[config.mk]
export PLATFORM = asap7
export DESIGN_NAME = puf_serial_link_flat
export DESIGN_NICKNAME = d
export VERILOG_FILES = /design/src/rtl/puf_serial_link_if.sv /design/src/rtl/puf_serial_link.sv /design/src/flat_wrapper.sv
export SDC_FILE = /design/constraint.sdc
export NUM_CORES = 1
export LEC_CHECK = 0
export ABC_AREA = 1
export BUFFER_PORTS_ARGS = -buffer_cell BUFx2_ASAP7_75t_R
export CORE_MARGIN = 1
export CORE_UTILIZATION = 42
export CORNER = TC
export CTS_CLUSTER_DIAMETER = 30
export DETAILED_ROUTE_END_ITERATION = 10
export SKIP_CTS_REPAIR_TIMING = 1
export SYNTH_ARGS = -nofsm -noshare
export SYNTH_HDL_FRONTEND = slang
export SYNTH_SLANG_ARGS = --single-unit
[constraint.sdc]
# times in ps, capacitances in fF
create_clock -name clk -period 350 [get_ports clk]
set_input_delay 35 -clock clk [delete_from_list [all_inputs] [get_ports clk]]
set_output_delay 35 -clock clk [all_outputs]
set_load 1 [all_outputs]
[src/rtl/puf_serial_link_if.sv]
// Host/core bundle for the PUF serial link.
// Carries the host enable and debug pulse, the bit-serial rx (challenge) and tx (response)
// handshakes, the parallel challenge hand-off to the core, the core response strobe, and the
// outstanding/overflow status.
//   master : the link itself (drives the o_* signals)
//   slave  : the host/core side (drives the i_* signals)
interface puf_serial_link_if #(
  parameter int unsigned CHAL_W     = 40,
  parameter int unsigned DBG_W      = 133,
  parameter int unsigned RESP_DEPTH = 4
);
  localparam int unsigned OutW = $clog2(RESP_DEPTH) + 1;

  logic              i_start;
  logic              i_op_mode;
  logic              o_rx_ready;
  logic              i_rx_valid;
  logic              i_rx_data;
  logic              i_tx_ready;
  logic              o_tx_valid;
  logic              o_tx_data;
  logic              o_chal_valid;
  logic [CHAL_W-1:0] o_chal_data;
  logic              o_chal_dbg;
  logic              i_chal_ready;
  logic              i_resp_valid;
  logic              i_resp_dbg;
  logic [DBG_W-1:0]  i_resp_data;
  logic [OutW-1:0]   o_outstanding;
  logic              o_err_ovf;

  modport master (
    input  i_start, i_op_mode, i_rx_valid, i_rx_data, i_tx_ready, i_chal_ready,
           i_resp_valid, i_resp_dbg, i_resp_data,
    output o_rx_ready, o_tx_valid, o_tx_data, o_chal_valid, o_chal_data, o_chal_dbg,
           o_outstanding, o_err_ovf
  );

  modport slave (
    output i_start, i_op_mode, i_rx_valid, i_rx_data, i_tx_ready, i_chal_ready,
           i_resp_valid, i_resp_dbg, i_resp_data,
    input  o_rx_ready, o_tx_valid, o_tx_data, o_chal_valid, o_chal_data, o_chal_dbg,
           o_outstanding, o_err_ovf
  );
endinterface

[src/rtl/puf_serial_link.sv]
// Bit-serial host link between the external host pins and the PUF core.
//   Rx: deserialises CHAL_W-bit challenges (LSB first) and offers them to the core as a word,
//       tagged debug if an i_op_mode pulse was seen since the previous issue.
//   Tx: queues core responses in a RESP_DEPTH-frame FIFO and serialises them LSB first,
//       NORM_W or DBG_W bits per frame, honouring i_tx_ready back-pressure.
// Ports:
//   clk   : clock
//   rst_n : synchronous active-low reset
//   bus   : puf_serial_link_if master modport (host rx/tx, core challenge/response, status)
module puf_serial_link #(
  parameter int unsigned CHAL_W     = 40,
  parameter int unsigned NORM_W     = 34,
  parameter int unsigned DBG_W      = 133,
  parameter int unsigned RESP_DEPTH = 4
) (
  input logic               clk,
  input logic               rst_n,
  puf_serial_link_if.master bus
);
  localparam int unsigned OutW   = $clog2(RESP_DEPTH) + 1;
  localparam int unsigned PtrW   = $clog2(RESP_DEPTH);
  localparam int unsigned RxCntW = $clog2(CHAL_W);
  localparam int unsigned TxCntW = $clog2(DBG_W);
  localparam int unsigned EntW   = DBG_W + 1;
  localparam logic [DBG_W-1:0] NormMask = DBG_W'({NORM_W{1'b1}});

  typedef enum logic [1:0] {StIdle, StRx, StIssue} state_e;

  state_e              state_q, state_d;
  logic [RxCntW-1:0]   rx_cnt_q, rx_cnt_d;
  logic [CHAL_W-1:0]   chal_q, chal_d;
  logic                dbg_pend_q, dbg_pend_d;
  logic [OutW-1:0]     outst_q, outst_d;
  logic                err_ovf_q, err_ovf_d;

  logic [EntW-1:0]     fifo_q [RESP_DEPTH];
  logic [PtrW-1:0]     rd_ptr_q, wr_ptr_q;
  logic [OutW-1:0]     fifo_cnt_q, fifo_cnt_d;

  logic                tx_busy_q, tx_busy_d;
  logic [DBG_W-1:0]    tx_sr_q, tx_sr_d;
  logic                tx_dbg_q, tx_dbg_d;
  logic [TxCntW-1:0]   tx_cnt_q, tx_cnt_d;

  logic                rx_accept, rx_last, issue_hs, credit;
  logic                tx_fire, tx_done, push, pop, full, out_dec, load;
  logic [TxCntW-1:0]   tx_last_idx;
  logic [PtrW-1:0]     rd_nxt;
  logic [EntW-1:0]     load_ent;

  assign rx_accept = (state_q == StRx) && bus.i_rx_valid;
  assign rx_last   = rx_accept && (rx_cnt_q == RxCntW'(CHAL_W - 1));
  assign issue_hs  = (state_q == StIssue) && bus.i_chal_ready;
  assign credit    = outst_q < OutW'(RESP_DEPTH);

  // Rx FSM: the word register is only ever written bit-by-bit, so a frame that was cut short
  // by reset is fully overwritten by the next one.
  always_comb begin
    state_d  = state_q;
    rx_cnt_d = rx_cnt_q;
    chal_d   = chal_q;
    case (state_q)
      StIdle: begin
        if (bus.i_start && credit) begin
          state_d  = StRx;
          rx_cnt_d = '0;
        end
      end
      StRx: begin
        if (rx_accept) begin
          chal_d[rx_cnt_q] = bus.i_rx_data;
          rx_cnt_d         = rx_cnt_q + RxCntW'(1);
          if (rx_last) state_d = StIssue;
        end
      end
      StIssue: begin
        if (bus.i_chal_ready) state_d = StIdle;
      end
      default: state_d = StIdle;
    endcase
  end

  // A pulse coinciding with the handshake is consumed by that challenge.
  assign dbg_pend_d = issue_hs ? 1'b0 : (dbg_pend_q | bus.i_op_mode);

  // Response FIFO: the head stays queued while it is being serialised and is popped only when
  // its last bit is accepted, so a full FIFO includes the frame on the wire.
  assign tx_fire     = tx_busy_q && bus.i_tx_ready;
  assign tx_last_idx = tx_dbg_q ? TxCntW'(DBG_W - 1) : TxCntW'(NORM_W - 1);
  assign tx_done     = tx_fire && (tx_cnt_q == tx_last_idx);
  assign pop         = tx_done;
  assign full        = fifo_cnt_q == OutW'(RESP_DEPTH);
  assign push        = bus.i_resp_valid && (!full || pop);
  assign rd_nxt      = rd_ptr_q + PtrW'(1);
  assign err_ovf_d   = err_ovf_q | (bus.i_resp_valid && full && !pop);

  always_comb begin
    fifo_cnt_d = fifo_cnt_q;
    if (push && !pop)      fifo_cnt_d = fifo_cnt_q + OutW'(1);
    else if (!push && pop) fifo_cnt_d = fifo_cnt_q - OutW'(1);
  end

  // Tx serialiser. On frame completion the next frame is loaded in the same cycle, either from
  // the entry behind the head or, if that slot is being written right now, straight from the
  // incoming response.
  always_comb begin
    tx_busy_d = tx_busy_q;
    tx_sr_d   = tx_sr_q;
    tx_dbg_d  = tx_dbg_q;
    tx_cnt_d  = tx_cnt_q;
    load      = 1'b0;
    load_ent  = '0;
    if (!tx_busy_q) begin
      if (fifo_cnt_q != '0) begin
        load     = 1'b1;
        load_ent = fifo_q[rd_ptr_q];
      end
    end else if (tx_done) begin
      if (fifo_cnt_q > OutW'(1)) begin
        load     = 1'b1;
        load_ent = fifo_q[rd_nxt];
      end else if (bus.i_resp_valid) begin
        load     = 1'b1;
        load_ent = {bus.i_resp_dbg, bus.i_resp_data};
      end else begin
        tx_busy_d = 1'b0;
      end
    end else if (tx_fire) begin
      tx_sr_d  = tx_sr_q >> 1;
      tx_cnt_d = tx_cnt_q + TxCntW'(1);
    end
    if (load) begin
      tx_busy_d = 1'b1;
      tx_dbg_d  = load_ent[DBG_W];
      tx_sr_d   = load_ent[DBG_W-1:0] & (load_ent[DBG_W] ? {DBG_W{1'b1}} : NormMask);
      tx_cnt_d  = '0;
    end
  end

  // Credit cannot go past RESP_DEPTH: it only grows at issue, and RX is entered only below it.
  assign out_dec = tx_done && (outst_q != '0);
  always_comb begin
    outst_d = outst_q;
    if (issue_hs && !out_dec)      outst_d = outst_q + OutW'(1);
    else if (!issue_hs && out_dec) outst_d = outst_q - OutW'(1);
  end

  always_ff @(posedge clk) begin
    if (!rst_n) begin
      state_q    <= StIdle;
      rx_cnt_q   <= '0;
      chal_q     <= '0;
      dbg_pend_q <= 1'b0;
      outst_q    <= '0;
      err_ovf_q  <= 1'b0;
      rd_ptr_q   <= '0;
      wr_ptr_q   <= '0;
      fifo_cnt_q <= '0;
      tx_busy_q  <= 1'b0;
      tx_sr_q    <= '0;
      tx_dbg_q   <= 1'b0;
      tx_cnt_q   <= '0;
    end else begin
      state_q    <= state_d;
      rx_cnt_q   <= rx_cnt_d;
      chal_q     <= chal_d;
      dbg_pend_q <= dbg_pend_d;
      outst_q    <= outst_d;
      err_ovf_q  <= err_ovf_d;
      fifo_cnt_q <= fifo_cnt_d;
      tx_busy_q  <= tx_busy_d;
      tx_sr_q    <= tx_sr_d;
      tx_dbg_q   <= tx_dbg_d;
      tx_cnt_q   <= tx_cnt_d;
      if (push) wr_ptr_q <= wr_ptr_q + PtrW'(1);
      if (pop)  rd_ptr_q <= rd_nxt;
    end
  end

  // Storage needs no reset: pointers and count define which entries are live.
  always_ff @(posedge clk) begin
    if (push) fifo_q[wr_ptr_q] <= {bus.i_resp_dbg, bus.i_resp_data};
  end

  assign bus.o_rx_ready    = state_q == StRx;
  assign bus.o_chal_valid  = state_q == StIssue;
  assign bus.o_chal_data   = chal_q;
  assign bus.o_chal_dbg    = (state_q == StIssue) && (dbg_pend_q || bus.i_op_mode);
  assign bus.o_tx_valid    = tx_busy_q;
  assign bus.o_tx_data     = tx_sr_q[0];
  assign bus.o_outstanding = outst_q;
  assign bus.o_err_ovf     = err_ovf_q;
endmodule
[src/flat_wrapper.sv]
// flat-port wrapper written by rule: the top's interface ports become plain ports
module puf_serial_link_flat 
#(
  parameter int unsigned CHAL_W     = 40,
  parameter int unsigned NORM_W     = 34,
  parameter int unsigned DBG_W      = 133,
  parameter int unsigned RESP_DEPTH = 4
)
  (clk, rst_n, bus_i_start, bus_i_op_mode, bus_i_rx_valid, bus_i_rx_data, bus_i_tx_ready, bus_i_chal_ready, bus_i_resp_valid, bus_i_resp_dbg, bus_i_resp_data, bus_o_rx_ready, bus_o_tx_valid, bus_o_tx_data, bus_o_chal_valid, bus_o_chal_data, bus_o_chal_dbg, bus_o_outstanding, bus_o_err_ovf);
  puf_serial_link_if #(.CHAL_W(CHAL_W), .DBG_W(DBG_W), .RESP_DEPTH(RESP_DEPTH)) bus_i ();
  input logic clk;
  input logic rst_n;
  input wire logic [$bits(bus_i.i_start)-1:0] bus_i_start;
  input wire logic [$bits(bus_i.i_op_mode)-1:0] bus_i_op_mode;
  input wire logic [$bits(bus_i.i_rx_valid)-1:0] bus_i_rx_valid;
  input wire logic [$bits(bus_i.i_rx_data)-1:0] bus_i_rx_data;
  input wire logic [$bits(bus_i.i_tx_ready)-1:0] bus_i_tx_ready;
  input wire logic [$bits(bus_i.i_chal_ready)-1:0] bus_i_chal_ready;
  input wire logic [$bits(bus_i.i_resp_valid)-1:0] bus_i_resp_valid;
  input wire logic [$bits(bus_i.i_resp_dbg)-1:0] bus_i_resp_dbg;
  input wire logic [$bits(bus_i.i_resp_data)-1:0] bus_i_resp_data;
  output wire logic [$bits(bus_i.o_rx_ready)-1:0] bus_o_rx_ready;
  output wire logic [$bits(bus_i.o_tx_valid)-1:0] bus_o_tx_valid;
  output wire logic [$bits(bus_i.o_tx_data)-1:0] bus_o_tx_data;
  output wire logic [$bits(bus_i.o_chal_valid)-1:0] bus_o_chal_valid;
  output wire logic [$bits(bus_i.o_chal_data)-1:0] bus_o_chal_data;
  output wire logic [$bits(bus_i.o_chal_dbg)-1:0] bus_o_chal_dbg;
  output wire logic [$bits(bus_i.o_outstanding)-1:0] bus_o_outstanding;
  output wire logic [$bits(bus_i.o_err_ovf)-1:0] bus_o_err_ovf;
  assign bus_i.i_start = bus_i_start;
  assign bus_i.i_op_mode = bus_i_op_mode;
  assign bus_i.i_rx_valid = bus_i_rx_valid;
  assign bus_i.i_rx_data = bus_i_rx_data;
  assign bus_i.i_tx_ready = bus_i_tx_ready;
  assign bus_i.i_chal_ready = bus_i_chal_ready;
  assign bus_i.i_resp_valid = bus_i_resp_valid;
  assign bus_i.i_resp_dbg = bus_i_resp_dbg;
  assign bus_i.i_resp_data = bus_i_resp_data;
  assign bus_o_rx_ready = bus_i.o_rx_ready;
  assign bus_o_tx_valid = bus_i.o_tx_valid;
  assign bus_o_tx_data = bus_i.o_tx_data;
  assign bus_o_chal_valid = bus_i.o_chal_valid;
  assign bus_o_chal_data = bus_i.o_chal_data;
  assign bus_o_chal_dbg = bus_i.o_chal_dbg;
  assign bus_o_outstanding = bus_i.o_outstanding;
  assign bus_o_err_ovf = bus_i.o_err_ovf;
  puf_serial_link #(.CHAL_W(CHAL_W), .NORM_W(NORM_W), .DBG_W(DBG_W), .RESP_DEPTH(RESP_DEPTH)) u_core (.clk(clk), .rst_n(rst_n), .bus(bus_i));
endmodule
==> results of run 1 <==
-- cell usage after synthesis, drive strengths merged, types with 3 or more instances --
library cell  number  share of area (%)
NAND2            289                4.2
BUF              450                6.1
DFFHQN           741                 36
NOR3               3              0.080
OR2                3              0.044
OAI22              8               0.19
AOI22             37               0.89
AOI21            291                5.6
AO21            1474                 21
INV              353                2.6
OA21              79                1.3
OAI21            151                2.9
AO22              26               0.57
AND3              29               0.42
NOR2             617                9.0
AND2              94                1.4
OR3              228                3.3
OA211            131                2.5
OR4                4              0.068
AOI221            35                1.2
XOR2               5               0.13
-- flip-flops by register name (all words and copies together), names as in the netlist, named ones only --
signal	cells
u_core.fifo_q	536
u_core.tx_sr_q	133
u_core.bus.o_chal_data	40
u_core.tx_cnt_q	8
u_core.rx_cnt_q	6
u_core.bus.o_outstanding	3
u_core.fifo_cnt_q	3
u_core.rd_ptr_q	2
u_core.state_q	2
u_core.wr_ptr_q	2
u_core.bus.o_err_ovf	1
u_core.bus.o_tx_valid	1
u_core.dbg_pend_q	1
u_core.tx_dbg_q	1
-- worst min-delay path by stage --
stage / startpoint / end / slack, ps / cells after the start
3_3_place_gp: u_core.tx_sr_q[10]$_SDFFE_PN0P_ / u_core.tx_sr_q[10]$_SDFFE_PN0P_ / 66 / 2
3_5_place_dp: u_core.tx_sr_q[13]$_SDFFE_PN0P_ / u_core.tx_sr_q[13]$_SDFFE_PN0P_ / 66 / 2
2_1_floorplan: bus_i_resp_data[100] / u_core.fifo_q[3][100]$_DFFE_PP_ / 43 / 1
4_1_cts: bus_i_resp_data[116] / u_core.fifo_q[3][116]$_DFFE_PP_ / -54 / 2
6_report: bus_i_rx_data / u_core.bus.o_chal_data[39]$_SDFFE_PN0P_ / 9 / 2
5_1_grt: bus_i_resp_data[64] / u_core.fifo_q[3][64]$_DFFE_PP_ / 1 / 5
-- critical path, delay by kind of cell, from the launching register on --
kind	cells	cell delay, ps
AND/OR/NAND/NOR	1	11
AO/OA/AOI/OAI	5	151
flip-flops	1	84
buffers and inverters	1	40
-- stage by stage --
| stage | area [um^2] | hold WS [ps] |
|---|---|---|
| after floorplan | 603 | 43.2 |
| after global placement | 621 | 65.6 |
| after detailed placement | 621 | 65.8 |
| after CTS | 641 | -54.0 |
| after global routing | 693 | 1.39 |
| final | 693 | 8.50 |
-- area by class of cell --
type | instances | area [um^2] | area share [%]
inverters | 353 | 16.0 | 2.32
repair inverters | 1 | 0.146 | 0.0211
well taps | 351 | 10.2 | 1.48
clock buffers | 64 | 17.8 | 2.57
flip-flops and latches | 741 | 216 | 31.2
multi-input cells | 3512 | 339 | 48.9
repair buffers | 915 | 91.7 | 13.2
clock inverters | 16 | 1.79 | 0.259
-- per-layer routing --
layer	part of all wire, %	wire length, um
M7	0	0
M6	0	0
M5	2.0	329
M4	8.9	1450
M3	49	7970
M2	40	6590
-- layout by cell type (no fill, tap or decap), types with 4 or more instances in the layout --
cell	n
AO21x2	13
AND3x1	27
BUFx10	20
BUFx3	113
AO21x1	1461
BUFx8	6
DFFHQNx1	738
INVx2	8
OAI22x1	8
OA21x2	79
AOI221x1	35
BUFx16f	45
BUFx24	11
AND2x2	93
BUFx4	5
AO22x1	26
XOR2x2	5
INVx4	4
BUFx12f	53
NOR2x2	38
BUFx4f	22
NAND2x1	253
NAND2x2	36
AOI22x1	37
OR4x1	4
BUFx2	609
NOR2x1	579
OA211x2	131
INVx1	334
OR3x1	228
INVx3	15
AOI21x1	291
INVx5	4
BUFx6f	95
OAI21x1	151
-- logic make-up (layout without fill, tap and decap cells) --
logic type / count (synthesis) / count (layout) / synth area share (%)
AO/OA/AOI/OAI: 2235 / 2235 / 36.7
XOR/XNOR: 5 / 5 / 0.133
adder cells (fa/ha/maj): 1 / 1 / 0.0338
buffers and inverters: 803 / 1349 / 8.66
flip-flops: 741 / 741 / 35.8
AND/OR/NAND/NOR: 1271 / 1271 / 18.6
-- power by group through the flow --
stage	sequential (mW)	clock (mW)	combinational, mW
final	4.63	2.05	3.29
after global routing	4.68	2.14	3.45
after CTS	4.61	2.07	3.02
after detailed placement	4.69	0	3.01
after global placement	4.69	0	2.98
after floorplan	4.60	0	2.71
==> reports/summary.txt, run 1 <==
layout cell share with drive strength beyond 1 - 25.3%
# DRC - 0
Worst-Skew Late Latency - 103 ps
synthesized instance count - 5,056
Place WS - -5.39 ps
YS warnings - 1
max_slew headroom - -64.4%
Initial DRC Count - 1,043
total power - 9.98 mW
fin util - 48.4%
layout net count - 5,712
DR pass1 iterations - 4
GRT Max-Usage Layer - M2
Power Density - 14,400 nW/um^2
VDD IR-drop max - 6.75 mV
share of power burned in registers - 46.4%
H-tree levels - 2
Pleak - 634 nW
die area - 1590 um^2
Slew @ Worst Pin - 526 ps
DR vias/cell - 8.03
ys async rst share - 0%
root buffer cell - BUFx8
GR Util M4 - 2.00%
Num CTS Buffers - 44
core area - 1430 um^2
Worst Path Max Fanout - 89
Setup violations, final - 550
worst clock skew - 11.8 ps
clock power share - 20.6%
reg2reg path depth - 7
Setup crit end - u_core.tx_sr_q[76]$_SDFFE_PN0P_
grt M3 use - 22.5%
Layout area overhead - 14.9%
Clock Pin Slew Worst Setup and Hold Paths - 17 ps
Highest Clock Rate - 2120 MHz
Finished Layout Cells - 5,953
Crit path largest cell delay - 84 ps
Initial Util - 42.1%
Maximum Capacitance Violations - 0
Cell Chain, Critical Path - BUFx24, AO21x1, AO21x1, AOI21x1, AO21x1, NAND2x2, AOI21x1
crit start category - flip-flop
clock buffer depth - 3
status - finished, violations left
min-delay worst type - input port to flip-flop
RSZ-0062 raised after global routing - yes
placed cells - 5,380
most used cell, CP - AO21x1
TritonCTS clock tree - built
Avg Inst Size Synth - 0.119 um^2
filler cell count - 7,373
fin crit share - 135%
syn nets - 5,200
# port buffers - 191
global routing usage on M2 - 27.8%
final max-slew violation count - 55
post-DP HPWL - 9400 um
final hold violation count - 0
worst setup margin - -121 ps
RR Endpoint - u_core.tx_sr_q[76]$_SDFFE_PN0P_
Netlist cell types - 36
Post-synth top flop - DFFHQNx1
crit path DAT - 554 ps
first-pass GRT wire length - 22,900 um
Antenna Cells - 0
Site Rows - 140
Crit Path Class - flip-flop to flip-flop
vias - 47,800
switch share - 31.9%
CP max-delay cell - DFFHQNx3
R2R Setup Slk - -121 ps
Setup crit end kind - flip-flop
violated checks - slew limit, setup timing
Sw Pwr - 3.18 mW
Tmin final - 471 ps
pin count of the biggest net entering global routing - 94
Global Route Usage Sum - 11.2%
Worst EP required - 433 ps
WL per Instance - 2.74 um
clock sinks - 741
Antenna Violating Nets Remaining - 0
Congestion Overflow GR - 0
Post-Synthesis Cell Area - 603 um^2
Seq cells post-synth - 741
die height - 39.9 um
vias in the first global route - 40,200
DRT Wirelength - 16,300 um
routability cong. - 0.559
Pint - 6.80 mW
Comb pwr share - 33.0%
Die W - 39.9 um
post-synthesis sequential area ratio - 35.8%
Setup TNS - -11,199 ps
I/O pins - 192
Note: power is estimated with default switching activity, not from simulation.
==> inputs of run 2 (changes only) <==
--- a/config.mk
+++ b/config.mk
@@ -6,12 +6,12 @@
 export NUM_CORES = 1
 export LEC_CHECK = 0
 export ABC_AREA = 1
-export BUFFER_PORTS_ARGS = -buffer_cell BUFx2_ASAP7_75t_R
 export CORE_MARGIN = 1
 export CORE_UTILIZATION = 42
 export CORNER = TC
 export CTS_CLUSTER_DIAMETER = 30
 export DETAILED_ROUTE_END_ITERATION = 10
+export DONT_BUFFER_PORTS = 1
 export SKIP_CTS_REPAIR_TIMING = 1
 export SYNTH_ARGS = -nofsm -noshare
 export SYNTH_HDL_FRONTEND = slang
==> reports/summary.txt, run 2 (same netlist as run 1, synthesis figures left out) <==
filler cell count - 7,333
worst flop-to-flop path startpoint - u_core.tx_cnt_q[7]$_SDFFE_PP0P_
most common cell after layout, fill and taps aside - AO21x1
post-DP HPWL - 9380 um
min-delay worst type - input port to flip-flop
Layout area overhead - 12.1%
VDD IR-drop max - 7.15 mV
Congestion Overflow GR - 0
Antenna Violating Nets Remaining - 0
Worst-Skew Late Latency - 106 ps
fin util - 47.2%
Initial Util - 42.1%
share of power burned in registers - 47.4%
final hold violation count - 0
Slew @ Worst Pin - 231 ps
WP buf/inv - 3
first-pass GRT wire length - 22,600 um
violated checks - setup timing
TritonCTS clock tree - built
CP delay by family, top - simple AND/OR/NAND/NOR gates
Site Rows - 140
WL per Instance - 2.73 um
Setup crit end kind - flip-flop
layout net count - 5,648
Maximum Capacitance Violations - 0
Global Route Usage Sum - 11.2%
Cell Chain, Critical Path - BUFx3, NOR3x1, OAI21x1, NOR2x2, NAND2x2, AOI21x1, NAND2x2, NOR2x2, BUFx6f, BUFx6f, NOR2x1, AO21x1
core area - 1430 um^2
Worst Setup SP - u_core.tx_cnt_q[7]$_SDFFE_PP0P_
DR pass1 iterations - 6
Initial DRC Count - 826
worst setup margin - -14.8 ps
Num CTS Buffers - 44
CP max-delay cell - DFFHQNx1
Worst Path Max Fanout - 12
RSZ-0062 raised after global routing - yes
Die W - 39.9 um
Pleak - 603 nW
Reg with most FFs - u_core.fifo_q
worst clock skew - 11.8 ps
fin crit share - 104%
total power - 9.73 mW
crit path DAT - 451 ps
die area - 1590 um^2
vias - 46,900
routability cong. - 0.551
Highest Clock Rate - 2740 MHz
Setup violations, final - 374
Crit path largest cell delay - 64 ps
switch share - 31.8%
clock buffer depth - 3
reg2reg path depth - 12
Tmin final - 365 ps
Setup crit end - u_core.fifo_q[2][75]$_DFFE_PP_
H-tree levels - 2
Pint - 6.64 mW
Comb pwr share - 32.6%
layout cell share with drive strength beyond 1 - 23.2%
max_slew headroom - 27.9%
clock sinks - 741
I/O pins - 192
Worst EP required - 436 ps
Sw Pwr - 3.09 mW
pin count of the biggest net entering global routing - 94
Worst path depth - 12
DR vias/cell - 7.97
root buffer cell - BUFx8
vias in the first global route - 39,400
Largest register FFs - 536
final max-slew violation count - 0
Clock Pin Slew Worst Setup and Hold Paths - 17 ps
R2R Setup Slk - -15 ps
crit start category - flip-flop
# port buffers - 0
clock power share - 20.0%
most frequent cells in the layout - AO21x1, DFFHQNx1, NOR2x1
Crit Path Class - flip-flop to flip-flop
Power Density - 14,400 nW/um^2
die height - 39.9 um
Antenna Cells - 0
RR Endpoint - u_core.fifo_q[2][75]$_DFFE_PP_
DRT Wirelength - 16,000 um
# DRC - 0
status - finished, violations left
[run 2: changes by cell type in the layout (fill, tap and decap cells not counted), sizes merged]
| cell | change |
|---|---|
| CKINVDC | -2 |
| INV | -6 |
| BUF | -58 |
[run 2: worst min-delay path by stage]
stage                                    start  slack, ps                         endpoint  cells past startpoint
final                      bus_i_resp_data[46]          9   u_core.fifo_q[0][46]$_DFFE_PP_                      5
after detailed placement                 rst_n         43  u_core.bus.o_err_ovf$_SDFF_PN0_                      1
after global placement                   rst_n         42  u_core.bus.o_err_ovf$_SDFF_PN0_                      1
after CTS                  bus_i_resp_data[32]        -79   u_core.fifo_q[0][32]$_DFFE_PP_                      1
after floorplan           bus_i_resp_data[100]         43  u_core.fifo_q[3][100]$_DFFE_PP_                      1
after global routing       bus_i_resp_data[22]       -0.9   u_core.fifo_q[2][22]$_DFFE_PP_                      5
[run 2: worst min-delay path, cell delays in order]
cell,delay [ps]
BUFx2,15
BUFx2,17
BUFx2,19
BUFx2,21
AO21x1,21
[run 2: through the flow]
stage | hold slack, ps | setup TNS [ps] | cell area, um^2 | setup WS [ps] | instances
after floorplan | 43.2 | 0 | 603 | 1.36 | 5056
after global placement | 42.2 | -299 | 611 | -7.16 | 5221
after detailed placement | 42.5 | -467 | 611 | -8.13 | 5221
after CTS | -79.3 | -1496 | 629 | -14.5 | 5299
after global routing | -0.861 | -7157 | 676 | -23.7 | 5887
final | 8.59 | -2324 | 676 | -14.8 | 5887
[run 2: layout make-up]
class / instances / area (um^2) / share of cell area (%)
clock buffers: 71 / 17.1 / 2.53
clock inverters: 7 / 0.758 / 0.112
inverters: 353 / 16.0 / 2.36
multi-input cells: 3512 / 335 / 49.5
flip-flops and latches: 741 / 216 / 32.0
well taps: 351 / 10.2 / 1.51
repair buffers: 850 / 80.7 / 11.9
repair inverters: 2 / 0.146 / 0.0216
[run 2: power by group through the flow]
stage / Clock [mW] / Sequential (mW) / Combinational (mW)
3_3_place_gp: 0 / 4.69 / 2.92
2_1_floorplan: 0 / 4.60 / 2.71
5_1_grt: 2.04 / 4.66 / 3.33
4_1_cts: 1.97 / 4.61 / 2.96
6_report: 1.95 / 4.61 / 3.17
3_5_place_dp: 0 / 4.68 / 2.94
[run 2: metal layers]
metal	global-route usage, %	wire length (um)
M3	22.2	7800
M7	0	0
M4	2.76	1440
M5	2.32	304
M2	27.3	6490
M6	0	0
==> inputs of run 3 (changes only) <==
--- a/config.mk
+++ b/config.mk
@@ -6,12 +6,15 @@
 export NUM_CORES = 1
 export LEC_CHECK = 0
 export ABC_AREA = 1
+export CELL_PAD_IN_SITES_DETAIL_PLACEMENT = 0
+export CELL_PAD_IN_SITES_GLOBAL_PLACEMENT = 1
 export CORE_MARGIN = 1
 export CORE_UTILIZATION = 42
 export CORNER = TC
 export CTS_CLUSTER_DIAMETER = 30
 export DETAILED_ROUTE_END_ITERATION = 10
 export DONT_BUFFER_PORTS = 1
+export PLACE_DENSITY_LB_ADDON = 0.1
 export SKIP_CTS_REPAIR_TIMING = 1
 export SYNTH_ARGS = -nofsm -noshare
 export SYNTH_HDL_FRONTEND = slang
==> reports/summary.txt, run 3 (same netlist as run 1, synthesis figures left out) <==
status - finished, violations left
violated checks - setup timing
R2R Setup Slk - -18 ps
Num CTS Buffers - 46
WL M4 - 1140 um
final max-slew violation count - 0
Hold Path Depth - 3
Slew @ Worst Pin - 213 ps
routability cong. - 0.552
Worst EP required - 435 ps
filler cell count - 7,634
Setup crit end kind - flip-flop
Worst-Skew Late Latency - 106 ps
DRT Wirelength - 16,900 um
pin count of the biggest net entering global routing - 105
Global Route Usage Sum - 11.6%
DR pass1 iterations - 5
max_slew headroom - 33.4%
Antenna Violating Nets Remaining - 0
die height - 39.9 um
layout cell share with drive strength beyond 1 - 23.5%
Setup violations, final - 380
worst setup margin - -17.6 ps
Finished Cell Area - 681 um^2
Worst Hold Endpoint - u_core.bus.o_chal_data[1]$_SDFFE_PN0P_
core area - 1430 um^2
Placed Area - 609 um^2
# port buffers - 0
min-delay worst type - input port to flip-flop
crit start category - flip-flop
Finished Layout Cells - 5,887
Initial DRC Count - 880
Multi-input gate area - 335 um^2
Initial Util - 42.1%
vias - 47,100
fin crit share - 105%
worst clock skew - 11.8 ps
TritonCTS clock tree - built
placed cells - 5,198
Reg with most FFs - u_core.fifo_q
most common cell after layout, fill and taps aside - AO21x1
fin util - 47.6%
reg2reg path depth - 13
die area - 1590 um^2
M2 WL - 7200 um
Congestion Overflow GR - 0
Crit Path Class - flip-flop to flip-flop
Site Rows - 140
H-tree levels - 2
CP max-delay cell - DFFHQNx2
layout net count - 5,646
final hold violation count - 0
Tmin final - 368 ps
Pleak - 610 nW
Clock Pin Slew Worst Setup and Hold Paths - 17 ps
highest routed layer - M5
clock sinks - 741
vias in the first global route - 39,000
# DRC - 0
Crit path largest cell delay - 74 ps
RSZ-0062 raised after global routing - yes
Cell Chain, Critical Path - INVx2, NOR2x1, AOI22x1, NOR2x2, NAND2x2, BUFx3, INVx2, AOI21x1, BUFx6f, INVx5, BUFx12f, OA21x2, AOI21x1
clock buffer depth - 3
crit path DAT - 453 ps
DR vias/cell - 7.99
VDD IR-drop max - 6.16 mV
root buffer cell - BUFx8
I/O pins - 192
WL per Instance - 2.87 um
M3 wire len - 8300 um
first-pass GRT wire length - 23,200 um
post-DP HPWL - 9550 um
RR Endpoint - u_core.tx_sr_q[7]$_SDFFE_PN0P_
Antenna Cells - 0
Worst Path Max Fanout - 34
min-delay src - rst_n
Largest register FFs - 536
Layout area overhead - 12.9%
Die W - 39.9 um
Maximum Capacitance Violations - 0
most frequent cells in the layout - AO21x1, DFFHQNx1, NOR2x1
register area - 216 um^2
worst flop-to-flop path startpoint - u_core.tx_cnt_q[0]$_SDFFE_PP0P_
Highest Clock Rate - 2720 MHz
Power Density - 14,600 nW/um^2
total power - 9.97 mW
Place WS - -9.73 ps
==> run 3: final cells by class <==
cell class                 instances  share of cell area [%]
multi-input combinational       3512                    49.3
clock buffer                      77                    2.87
sequential                       741                    31.8
clock inverter                     5                  0.0900
inverter                         353                    2.35
timing repair inverter             1                  0.0214
timing repair buffer             847                    12.1
tap                              351                    1.50
==> run 3: per-stage QoR <==
stage          hold WS, ps  TNS [ps]
5_1_grt             0.0781     -7600
3_3_place_gp          42.1      -456
2_1_floorplan         43.2         0
3_5_place_dp          42.0      -493
4_1_cts              -81.6     -1104
6_report              5.88     -2832
==> run 3: layer usage <==
metal  up-vias  track usage [%]
M2       26500             28.4
M3        2240             23.3
M4         228             2.47
M7           -                0
M5           0             2.18
M1       18100                -
M6           0                0
==> run 3: how the worst max path moves through the flow <==
stage          slack (ps)                              end                             from
2_1_floorplan           1  u_core.fifo_q[3][104]$_DFFE_PP_  u_core.tx_cnt_q[4]$_SDFFE_PP0P_
3_3_place_gp          -12   u_core.fifo_q[0][85]$_DFFE_PP_  u_core.tx_cnt_q[7]$_SDFFE_PP0P_
3_5_place_dp          -10   u_core.fifo_q[0][89]$_DFFE_PP_  u_core.tx_cnt_q[7]$_SDFFE_PP0P_
4_1_cts               -15    u_core.fifo_q[1][9]$_DFFE_PP_  u_core.tx_cnt_q[0]$_SDFFE_PP0P_
5_1_grt               -30  u_core.tx_sr_q[10]$_SDFFE_PN0P_  u_core.tx_cnt_q[0]$_SDFFE_PP0P_
6_report              -18   u_core.tx_sr_q[7]$_SDFFE_PN0P_  u_core.tx_cnt_q[0]$_SDFFE_PP0P_
==> run 3: critical path, delay by kind of cell, from the launching register on <==
kind / cells / cell delay (ps)
AO/OA/AOI/OAI: 4 / 93
AND/OR/NAND/NOR: 3 / 50
flip-flops: 1 / 74
buffers and inverters: 6 / 108
==> run 3: power by group <==
group / total (mW) / switching (mW) / internal, mW
logic: 3.23 / 1.45 / 1.78
registers: 4.62 / 0.742 / 3.88
clock network: 2.11 / 0.950 / 1.16
